`config.mk`:
```
export PLATFORM = asap7
export DESIGN_NAME = mem_word_ctrl
export DESIGN_NICKNAME = d
export VERILOG_FILES = /design/src/rtl/cap17_mem_pkg.sv /design/src/rtl/mem_word_ctrl.sv
export SDC_FILE = /design/constraint.sdc
export NUM_CORES = 1
export LEC_CHECK = 0
export BUFFER_PORTS_ARGS = -buffer_cell BUFx2_ASAP7_75t_R
export CAP_MARGIN = 5
export CORE_MARGIN = 2
export CORE_UTILIZATION = 44
export CORNER = BC
export DETAILED_ROUTE_END_ITERATION = 16
export PLACE_DENSITY = 0.66
export SLEW_MARGIN = 20
export SYNTH_ARGS = -nofsm -noshare
export SYNTH_HDL_FRONTEND = slang
export SYNTH_SLANG_ARGS = --single-unit
```
`constraint.sdc`:
```
# times in ps, capacitances in fF
create_clock -name clk -period 420 [get_ports clk]
set_clock_uncertainty 20 [all_clocks]
set_input_delay 21 -clock clk [delete_from_list [all_inputs] [get_ports clk]]
set_output_delay 21 -clock clk [all_outputs]
set_load 5 [all_outputs]
```
`src/rtl/cap17_mem_pkg.sv`:
```
// Shared definitions for the CAP17 data-memory access sequencer.
package cap17_mem_pkg;

   localparam int unsigned ADDR_W_DEFAULT = 12;

   typedef enum logic [1:0] {
      IDLE = 2'd0,
      B0   = 2'd1,
      B1   = 2'd2,
      DONE = 2'd3
   } state_e;

   localparam logic SZ_BYTE = 1'b0;
   localparam logic SZ_WORD = 1'b1;

endpackage

```
`src/rtl/mem_word_ctrl.sv`:
```
// Splits 8/16-bit load/store requests into byte accesses on an 8-bit memory
// and reassembles load data little-endian into a single completion pulse.
module mem_word_ctrl
   import cap17_mem_pkg::*;
#(
   parameter int unsigned ADDR_W = ADDR_W_DEFAULT
) (
   input  logic              clk,
   input  logic              reset,
   input  logic              req_valid,
   output logic              req_ready,
   input  logic              req_write,
   input  logic              req_size,
   input  logic [ADDR_W-1:0] req_addr,
   input  logic [15:0]       req_wdata,
   output logic              rsp_valid,
   output logic [15:0]       rsp_rdata,
   output logic [ADDR_W-1:0] mem_addr,
   output logic [7:0]        mem_wdata,
   output logic              mem_we,
   input  logic [7:0]        mem_rdata
);

   state_e            r_state;
   state_e            w_state_next;
   logic              w_handshake;

   logic [ADDR_W-1:0] r_addr;
   logic              r_write;
   logic              r_size;
   logic [15:0]       r_wdata;
   logic [7:0]        r_rd_lo;
   logic              r_rsp_valid;
   logic [15:0]       r_rsp_rdata;

   assign req_ready   = (r_state == IDLE) & ~reset;
   assign w_handshake = req_valid & req_ready;
   assign rsp_valid   = r_rsp_valid;
   assign rsp_rdata   = r_rsp_rdata;

   always_comb begin
      w_state_next = r_state;
      unique case (r_state)
         IDLE:    if (w_handshake) w_state_next = B0;
         B0:      w_state_next = (r_size == SZ_WORD) ? B1 : DONE;
         B1:      w_state_next = DONE;
         DONE:    w_state_next = IDLE;
         default: w_state_next = IDLE;
      endcase
   end

   // Write enable is masked by reset so an interrupted word store never
   // commits its high byte in the reset cycle.
   always_comb begin
      mem_addr  = '0;
      mem_wdata = 8'h00;
      mem_we    = 1'b0;
      unique case (r_state)
         B0: begin
            mem_addr  = r_addr;
            mem_wdata = r_wdata[7:0];
            mem_we    = r_write & ~reset;
         end
         B1: begin
            mem_addr  = r_addr + ADDR_W'(1);
            mem_wdata = r_wdata[15:8];
            mem_we    = r_write & ~reset;
         end
         default: ;
      endcase
   end

   always_ff @(posedge clk) begin
      if (reset) begin
         r_state     <= IDLE;
         r_addr      <= '0;
         r_write     <= 1'b0;
         r_size      <= SZ_BYTE;
         r_wdata     <= 16'h0000;
         r_rd_lo     <= 8'h00;
         r_rsp_valid <= 1'b0;
         r_rsp_rdata <= 16'h0000;
      end else begin
         r_state     <= w_state_next;
         r_rsp_valid <= (r_state == DONE);
         if (w_handshake) begin
            r_addr  <= req_addr;
            r_write <= req_write;
            r_size  <= req_size;
            r_wdata <= req_wdata;
         end
         if (r_state == B1 && !r_write) begin
            r_rd_lo <= mem_rdata;
         end
         // Byte for the last-presented address arrives during DONE.
         if (r_state == DONE && !r_write) begin
            if (r_size == SZ_WORD) begin
               r_rsp_rdata <= {mem_rdata, r_rd_lo};
            end else begin
               r_rsp_rdata <= {8'h00, mem_rdata};
            end
         end
      end
   end

endmodule

```
Word level (Yosys, flattened, before mapping)
Cells that the tools add are included.
{ "word_totals": {"register_bits": 57, "latch_bits": 0, "ramBits": 0, "romBits": 0, "output_inout_bits": 39, "wordCells": 29, "memories": 0} }
{ "op_classes": {"add_sub_neg": 1, "n_mul": 0, "div": 0, "magnitude_cmp": 0, "n_eq_ne": 4, "n_shift": 0, "muxes": 7, "bitwise_logic": 4, "n_reduce_logical": 5} }
{ "op_table": {"columns": ["operator", "count"], "rows": [
  ["$pmux W12 S2", 1],
  ["$mux W16", 1],
  ["$pmux W8 S2", 1],
  ["$add A12 B1 Y12 const B", 1],
  ["$pmux W2 S4", 1],
  ["$eq A2 B2 Y1 const B", 2],
  ["$and A1 B1 Y1", 3],
  ["$eq A2 B1 Y1 const B", 1],
  ["$logic_and A1 B1 Y1", 2],
  ["$logic_not A2 Y1", 1],
  ["$mux W1", 2],
  ["$mux W2", 1],
  ["$ne A2 B2 Y1 const B", 1],
  ["$reduce_or A2 Y1", 1],
  ["$logic_not A1 Y1", 1],
  ["$not A1 Y1", 1]
]} }

Logic depth before layout (Yosys ltp)
Gate-level depths: netlist of run 1.
{ "logic_depth": {"word_depth": 5, "mapped_depth": 8, "depth_no_buf": 4} }

Worst setup path after synthesis of run 1
OpenSTA, ideal clock, no wires.
{ "synth_timing": {"path_kind": "register -> output", "from": "register r_addr[2]", "to": "output mem_addr[10]", "t_arrival_ps": 162.6, "path_slack_ps": 216.4, "stages_incl_launch_ff": 5, "cell_sequence": "DFFHQNx1 -> OR4x1 -> OR4x1 -> OAI21x1 -> AND3x1"} }
{ "synth_between": {"elab_chain_len": 2} }
{ "synth_rtl": {"columns": ["element", "line_no", "rtl"], "rows": [
  ["from (decl)", "mem_word_ctrl.sv:28", "logic [ADDR_W-1:0] r_addr;"],
  ["from (signal assigned)", "mem_word_ctrl.sv:87", "r_addr <= req_addr;"],
  ["$add A12 B1 Y12", "mem_word_ctrl.sv:65", "mem_addr = r_addr + ADDR_W'(1);"],
  ["$pmux W12 S2", "mem_word_ctrl.sv:58", "unique case (r_state)"],
  ["to (decl)", "mem_word_ctrl.sv:18", "output logic [ADDR_W-1:0] mem_addr,"]
]} }
No other way between the ends.

Worst setup path in the final report of run 1
{ "layout_timing": {"from": "register r_state[0]", "to": "output mem_addr[9]"} }
{ "layout_between": {"elab_chain_len": 2, "elab_cells_between_ends": 3, "classes_between": "eq/ne: 2; mux: 1"} }
{ "layout_rtl": {"columns": ["element", "line_no", "rtl"], "rows": [
  ["from (decl)", "mem_word_ctrl.sv:24", "state_e r_state;"],
  ["from (signal assigned)", "mem_word_ctrl.sv:84", "r_state <= w_state_next;"],
  ["$eq A2 B2 Y1 / $eq A2 B1 Y1 (equally long branches)", "mem_word_ctrl.sv:58", null],
  ["$pmux W12 S2 *", "mem_word_ctrl.sv:58", null]
]} }
Every way passes the cells marked *; elsewhere a longest branch is shown, timed or not.

==> flow_summary.yaml, run 1 <==
final_layout:
  nets: 518
  area_growth_pct: 38.48
  antenna_cells: 0
  drive_above_1_share_pct: 61.20
  nFillCells: 484
  fin_area_um2: 55.99
route:
  detail_route.wl_per_cell_um: 1.691
  wl_m2_um: 374
  drt_pass1_iterations: 4
  via_per_inst: 6.049
  drt-total-wl_um: 930
  ant_nets: 0
  wl_m4_um: 83
  vias: 3327
  route.m3.wl_um: 415
  drc_errors: 0
  drt_iter0_markers: 69
pwr:
  seq_power_share_pct: 42.6
  netSwitchingPower_mw: 0.1852
  comb_power_share_pct: 27.1
  power_mw: 0.6194
  netSwitchingFraction_pct: 29.89
  leakagePower_nw: 33.42
  power_density_mw_per_mm2: 11060
  p_int_mw: 0.4342
  clockPowerShare_pct: 30.3
  vdd_drop_max_mv: 2.674
sta:
  setup-tns-final_ps: 0
  layout_setup_ws_ps: 98.49
  slew_viol_final: 0
  fin_crit_sh_pct: 76.55
  slew_headroom_pct: 32.70
  fmax_mhz: 3110
  grt_setup_unrepaired: "false"
  tightest_slew_ps: 215.4
  finalSetupViolCount: 0
  finalHoldViolCount: 0
  fin_crit_ps: 321.5
clock_network:
  cts_hold_buf: 101
  clkLatencyLatePin_ps: 44
  cts_resized: 0
  clkSinkCount: 57
  cts-root-buf: "BUFx2"
  cts_tree: "done"
  htreeDepth: 3
  numCtsBuffers: 9
  cts_setup_buffers: 0
  path_clk_slew_ps: 22
  clockBufferDepth: 2
grt:
  grt_pass1_vias: 3130
  track_usage_pct: 6.079
  m3_usage_pct: 11.16
  grt-busiest-layer: "M2"
  grt_pass1_wl_mm: 1.469
  m2_usage_pct: 13.06
  grt_max_degree: 58
  overflow: 0
  grt.m4_usage_pct: 2.609
worst_setup_path:
  crit_arrival_ps: 281
  worstSetupPathType: "reg -> out"
  end_kind: "output pin"
  start_kind: "register"
  crit_path_max_fanout: 12
  required_ps: 379
placement:
  io_buffer_count: 79
  hpwl_um: 640.8
  gp_congestion: 0.5315
  placement.setup.worst_slack_ps: 147.3
  placed_area_um2: 45.88
synth:
  syn-cell-area_um2: 40.43
  ys_ff_latch: 57
  async_reset_ff_share_pct: 0
  synth.distinct_cells: 26
  syn-instance-count: 299
  syn-num-nets: 340
  yosys_most_used_dff: "DFFHQNx1"
  syn_avg_cell_area_um2: 0.1352
  synth_warnings: 1
  synth-seq-area-share_pct: 41.11
die:
  die-area_um2: 184.6
  initial_core_util_pct: 46.34
  core_area_um2: 87.25
  floorplan.io_pins: 80
  std_cell_rows: 34
  die-height_um: 13.59
  die_x_um: 13.59
flow_run:
  cap_violations: 0
outcome:
  status: "finished, final reports clean"
worst_hold_path:
  worstHoldPathType: "in -> reg"
layer usage:
metal,part of all wire [%],up-vias
M1,-,1384
M2,40,1717
M3,45,166
M4,8.9,60
M5,6.0,0
M6,0,0
M7,0,-
cells in the final DEF, fill, tap and decap left out:
master    Yosys  routed
OR2x2         9       9
BUFx12        0       2
BUFx24        0       1
OA21x2       38      38
NOR2x1        3       3
INVx4         1       1
AND4x1        1       1
OR4x1         4       3
XNOR2x2       4       4
XOR2x2        2       2
OAI22x1      11      11
OR5x1         3       3
INVx1        30      30
DFFHQNx1     57      57
OR4x2         0       1
AND2x2       14      14
OA211x2      17      17
BUFx3         5       1
BUFx2        16     200
AOI211x1      7       7
INVx2         1       1
OR3x1         6       6
OAI21x1      30      30
AO21x1        5       5
INVx3         0       2
BUFx4f        1       2
AND3x1       17      17
NAND2x1      14      14
through the flow:
step	hold WS [ps]	util, %	cells
finish	2.500	64.17	550
CTS	-22.48	63.25	539
global route	0.5631	64.17	550
detailed placement	18.02	52.59	422
floorplan	4.577	-	299
global placement	17.88	52.59	422
layout make-up:
class                      instances  area, µm²  share of cell area, %
multi-input combinational        185      19.97                  35.68
inverter                          32      1.458                  2.604
tap                               68      1.983                  3.542
timing repair buffer             192      14.01                  25.03
clock inverter                     2     0.1458                 0.2604
clock buffer                      14      1.793                  3.203
sequential                        57      16.62                  29.69
power by group through the flow:
stage	Combinational [mW]	Clock (mW)	Sequential, mW
after floorplan	0.118	0	0.264
after global placement	0.135	0	0.272
after detailed placement	0.136	0	0.272
after CTS	0.166	0.187	0.264
after global routing	0.176	0.195	0.265
final	0.168	0.188	0.264
cells by family (layout without fill, tap and decap cells):
kind of cell           count (synthesis)  in the layout  share of synthesized area (%)
AND/OR/NAND/NOR                       71             71                          15.76
AO/OA/AOI/OAI                        108            108                          31.23
XOR/XNOR                               6              6                          2.380
buffers and inverters                 57            240                          9.520
flip-flops                            57             57                          41.11
synthesized netlist by cell type, drive strengths merged, types with 5 or more instances:
cell,number,area [µm²]
AND2,14,1.225
AND3,17,1.487
AO21,5,0.4374
AOI211,7,1.225
BUF,25,2.391
DFFHQN,57,16.62
INV,32,1.458
NAND2,14,1.225
OA21,38,3.878
OA211,17,1.983
OAI21,30,3.499
OAI22,11,1.604
OR2,9,0.7873
OR3,6,0.5249
sequential cells by signal, indices dropped and copies added (netlist names):
signal	flops
r_addr	12
r_rd_lo	8
r_size	1
r_state	2
r_wdata	16
r_write	1
rsp_rdata	16
rsp_valid	1
path summary, 6_finish.rpt:
check	startpoint	endpoint	slack, ps	depth (start not counted)
worst max register to register	r_state[0]	r_wdata[9]	136	5
worst max-delay path	r_state[0]	mem_addr[9]	98	5
worst min-delay path	mem_rdata[3]	r_rd_lo[3]	2	4
worst min register to register	rsp_rdata[3]	rsp_rdata[3]	21	1
worst max-delay path: stages, from the launching register on:
cell and delay (ps):
DFFHQNx1 65, INVx4 16, NAND2x1 51, NAND2x1 38, OA211x2 42, BUFx2 20
(Power assumes the default switching activity.)
==> run 2: changes to the inputs <==
==> constraint.sdc (replaced) <==
# times in ps, capacitances in fF
create_clock -name clk -period 320 [get_ports clk]
set_clock_uncertainty 20 [all_clocks]
set_input_delay 16 -clock clk [delete_from_list [all_inputs] [get_ports clk]]
set_output_delay 16 -clock clk [all_outputs]
set_load 5 [all_outputs]
==> run 2 against run 1 <==
  * Via count is 6.1% higher
  * Utilization increased by 3.1 points
  * Power grew 30%
  * Combinational power is 36% higher
  * First-iteration DRC count grew 43%
  * Clock-buffer cell count is 1 higher
  * Critical path type unchanged
  * Clock power up 23%
  * Sequential cell count did not move
  * Cell count rose by 6.9%
  * Die area stayed put
  * Setup slack lost 65 ps
==> flow_summary.yaml, run 2 (synthesis results as in run 1) <==
outcome:
  status: "finished, final reports clean"
clock_network:
  cts-root-buf: "BUFx2"
  path_clk_slew_ps: 20
  cts_tree: "done"
  numCtsBuffers: 9
  htreeDepth: 3
  clkLatencyLatePin_ps: 43
  clockBufferDepth: 2
  clkSinkCount: 57
  cts_setup_buffers: 0
worst_setup_path:
  start_kind: "register"
  crit_path_max_fanout: 12
  crit_arrival_ps: 250
  end_kind: "output pin"
  required_ps: 284
  worstSetupPathType: "reg -> out"
route:
  ant_nets: 0
  drc_errors: 0
  detail_route.wl_per_cell_um: 1.692
  vias: 3530
  via_per_inst: 6.003
  drt_pass1_iterations: 3
  drt_iter0_markers: 99
  drt-total-wl_um: 995
die:
  die-height_um: 13.59
  die-area_um2: 184.6
  core_area_um2: 87.25
  die_x_um: 13.59
  initial_core_util_pct: 46.34
  floorplan.io_pins: 80
  std_cell_rows: 34
pwr:
  leakagePower_nw: 35.36
  power_mw: 0.8062
  netSwitchingPower_mw: 0.2384
  vdd_drop_max_mv: 3.380
  netSwitchingFraction_pct: 29.57
  power_density_mw_per_mm2: 13730
  comb_power_share_pct: 28.4
  seq_power_share_pct: 43.0
  p_int_mw: 0.5678
  clockPowerShare_pct: 28.6
sta:
  grt_setup_unrepaired: "false"
  slew_viol_final: 0
  setup-tns-final_ps: 0
  tightest_slew_ps: 108.9
  slew_headroom_pct: 65.97
  finalSetupViolCount: 0
  fin_crit_ps: 286.1
  fin_crit_sh_pct: 89.40
  finalHoldViolCount: 0
  fmax_mhz: 3496
final_layout:
  area_growth_pct: 45.26
  mostFrequentLayoutCell: "BUFx2"
  antenna_cells: 0
  nets: 557
  nFillCells: 448
  stdcell_count: 588
  drive_above_1_share_pct: 64.04
  mostFrequentLayoutCells: "236 x BUFx2, 57 x DFFHQNx1, 38 x OA21x2, 30 x INVx1, 30 x OAI21x1"
grt:
  grt_pass1_wl_mm: 1.489
  track_usage_pct: 6.269
  grt_pass1_vias: 3147
  grt_max_degree: 37
  overflow: 0
placement:
  gp_congestion: 0.5360
  hpwl_um: 651.7
  dp.cells: 426
  io_buffer_count: 79
flow_run:
  cap_violations: 0
worst_hold_path:
  worstHoldPathType: "in -> reg"
==> run 2: per-layer routing <==
layer / up-vias / routed length, µm / GRT usage, %
M1: 1461 / - / -
M2: 1831 / 383 / 13.31
M3: 181 / 456 / 11.49
M4: 57 / 97 / 3.174
M5: 0 / 58 / 2.871
M6: 0 / 0 / 0
M7: - / 0 / 0
==> run 2: final timing paths <==
path              depth (start not counted)          from             to  slack (ps)
hold reg to reg                           1  rsp_rdata[2]   rsp_rdata[2]          21
hold / removal                            5  mem_rdata[6]  rsp_rdata[14]           2
setup / recovery                          6    r_state[0]    mem_addr[9]          34
setup reg to reg                          6    r_state[0]      r_addr[8]          82
==> run 2: stage by stage <==
| step | setup WS [ps] | hold WS (ps) | util [%] | cell area, µm² |
|---|---|---|---|---|
| 2_1_floorplan | 121.4 | -0.4232 | - | 40.43 |
| 5_1_grt | 21.74 | -0.3116 | 67.31 | 58.73 |
| 4_1_cts | 32.29 | -27.61 | 63.55 | 55.45 |
| 3_3_place_gp | 85.48 | 11.82 | 52.99 | 46.23 |
| 3_5_place_dp | 81.83 | 12.13 | 52.99 | 46.23 |
| 6_report | 33.92 | 1.899 | 67.31 | 58.73 |
==> run 2: layout make-up <==
type | instances | area (µm²) | area share (%)
Multi-Input combinational cell | 185 | 19.97 | 34.01
Timing Repair Buffer | 231 | 16.91 | 28.80
Sequential cell | 57 | 16.62 | 28.30
Tap cell | 68 | 1.983 | 3.376
Clock buffer | 15 | 1.779 | 3.029
Inverter | 32 | 1.458 | 2.483
==> run 2: repair_timing <==
| action | CTS | global route |
|---|---|---|
| endpoints found under the hold margin | 56 | 42 |
| gates resized for setup | 0 | 0 |
| hold buffers | 102 | 45 |
==> run 2: critical path, cell delays in order, from the launching register on <==
cell and delay, ps:
DFFHQNx1 65, INVx4 16, NAND2x1 11, BUFx3 28, NAND2x1 27, OA211x2 37
BUFx2 20
==> run 2: power groups by stage <==
stage	Clock, mW	Sequential (mW)	Combinational [mW]
after floorplan	0	0.346	0.156
after global placement	0	0.356	0.173
after detailed placement	0	0.357	0.174
after CTS	0.231	0.346	0.215
after global routing	0.241	0.349	0.240
final	0.231	0.347	0.229
==> run 3: changes to the inputs <==
--- a/config.mk
+++ b/config.mk
@@ -12,7 +12,9 @@
 export CORNER = BC
 export DETAILED_ROUTE_END_ITERATION = 16
 export PLACE_DENSITY = 0.66
+export REMOVE_ABC_BUFFERS = 1
 export SLEW_MARGIN = 20
 export SYNTH_ARGS = -nofsm -noshare
 export SYNTH_HDL_FRONTEND = slang
 export SYNTH_SLANG_ARGS = --single-unit
+export TNS_END_PERCENT = 20
==> run 3 against run 2 <==
  * Power decreased by 4.3%
  * Clock-buffer cell count decreased by 1
  * Sequential share of layout area increased by 0.35 points
  * Hold slack got worse by 0.49 ps
  * Utilization decreased by 0.82 points
  * First-iteration DRC count decreased by 11%
  * Wire length decreased by 2.1%
  * Critical path type unchanged
  * Critical endpoint is now mem_addr[8]
  * Largest power group unchanged
==> flow_summary.yaml, run 3 (synthesis results as in run 1) <==
worst_setup_path:
  crit_path_max_fanout: 5
  crit_arrival_ps: 230
  start_kind: "register"
  required_ps: 284
  end_kind: "output pin"
  worstSetupPathType: "reg -> out"
sta:
  tightest_slew_ps: 107.3
  slew_viol_final: 0
  finalSetupViolCount: 0
  slew_headroom_pct: 66.47
  fin_crit_sh_pct: 83.25
  fmax_mhz: 3754
  holdWs_ps: 1.405
  finalHoldViolCount: 0
  fin_crit_ps: 266.4
  grt_setup_unrepaired: "false"
die:
  initial_core_util_pct: 46.34
  die-area_um2: 184.6
  die-height_um: 13.59
  std_cell_rows: 34
  floorplan.io_pins: 80
  core_area_um2: 87.25
  die_x_um: 13.59
worst_hold_path:
  worstHoldPathType: "in -> reg"
clock_network:
  cts-root-buf: "BUFx2"
  numCtsBuffers: 9
  htreeDepth: 3
  clkSinkCount: 57
  clkLatencyLatePin_ps: 43
  cts_tree: "done"
  cts_resized: 0
  cts_hold_buf: 102
  path_clk_slew_ps: 22
  clockBufferDepth: 2
  cts_setup_buffers: 0
route:
  vias: 3497
  drt_pass1_iterations: 3
  drt_iter0_markers: 88
  via_per_inst: 6.019
  detail_route.wl_per_cell_um: 1.676
  ant_nets: 0
  drc_errors: 0
  drt-total-wl_um: 974
final_layout:
  mostFrequentLayoutCells: "228 x BUFx2, 57 x DFFHQNx1, 38 x OA21x2, 30 x INVx1, 30 x OAI21x1"
  nets: 550
  drive_above_1_share_pct: 63.55
  area_growth_pct: 43.49
  fin_area_um2: 58.01
  nFillCells: 451
  mostFrequentLayoutCell: "BUFx2"
  antenna_cells: 0
pwr:
  power_density_mw_per_mm2: 13300
  vdd_drop_max_mv: 3.632
  power_mw: 0.7716
  leakagePower_nw: 34.87
grt:
  grt_pass1_vias: 3227
  grt_pass1_wl_mm: 1.501
  track_usage_pct: 6.203
  overflow: 0
  grt_max_degree: 34
placement:
  gp_congestion: 0.5241
  placed_area_um2: 46.38
  io_buffer_count: 79
  hpwl_um: 639.5
outcome:
  status: "finished, final reports clean"
flow_run:
  cap_violations: 0
[run 3: changes by cell type in the layout (fill, tap and decap cells not counted), sizes merged]
cell	change
BUF	-8
INV	+1
[run 3: metal layers]
layer  GRT usage [%]  wire, µm
M3             11.92       468
M4             3.326       104
M2             13.15       369
M6                 0         0
M5             1.936        32
M7                 0         0
[run 3: where the power goes]
group / internal, mW / switching (mW)
Combinational: 0.123 / 0.104
Sequential: 0.311 / 0.0355
Clock: 0.0995 / 0.0986
[run 3: path summary, 6_finish.rpt]
check / start / to / slack, ps / cells past startpoint
worst max-delay path: r_addr[4] / mem_addr[8] / 54 / 5
worst min-delay path: req_wdata[8] / r_wdata[8] / 1 / 5
worst max register to register: r_state[0] / r_wdata[2] / 65 / 6
worst min register to register: rsp_rdata[4] / rsp_rdata[4] / 21 / 1
[run 3: final cells by class]
| cell class | count | area, µm² | share of cell area, % |
|---|---|---|---|
| clock inverters | 1 | 0.07290 | 0.1257 |
| clock buffers | 14 | 1.429 | 2.463 |
| well taps | 68 | 1.983 | 3.418 |
| inverters | 32 | 1.458 | 2.513 |
| flip-flops and latches | 57 | 16.62 | 28.65 |
| repair buffers | 224 | 16.48 | 28.40 |
| multi-input cells | 185 | 19.97 | 34.43 |
[run 3: per-stage QoR]
stage | worst slack, ps | setup TNS, ps | instances | utilization [%]
floorplan | -6.499 | -6.499 | 274 | -
global placement | 86.61 | 0 | 427 | 53.16
detailed placement | 83.78 | 0 | 427 | 53.16
CTS | 52.71 | 0 | 544 | 63.40
global route | 45.93 | 0 | 581 | 66.49
finish | 53.60 | 0 | 581 | 66.49
[run 3: worst max-delay path, cell delays in order (launching register included)]
cell      delay (ps)
DFFHQNx1          53
OR4x1             35
OR5x1             38
XOR2x2            26
AND2x2            14
BUFx2             19
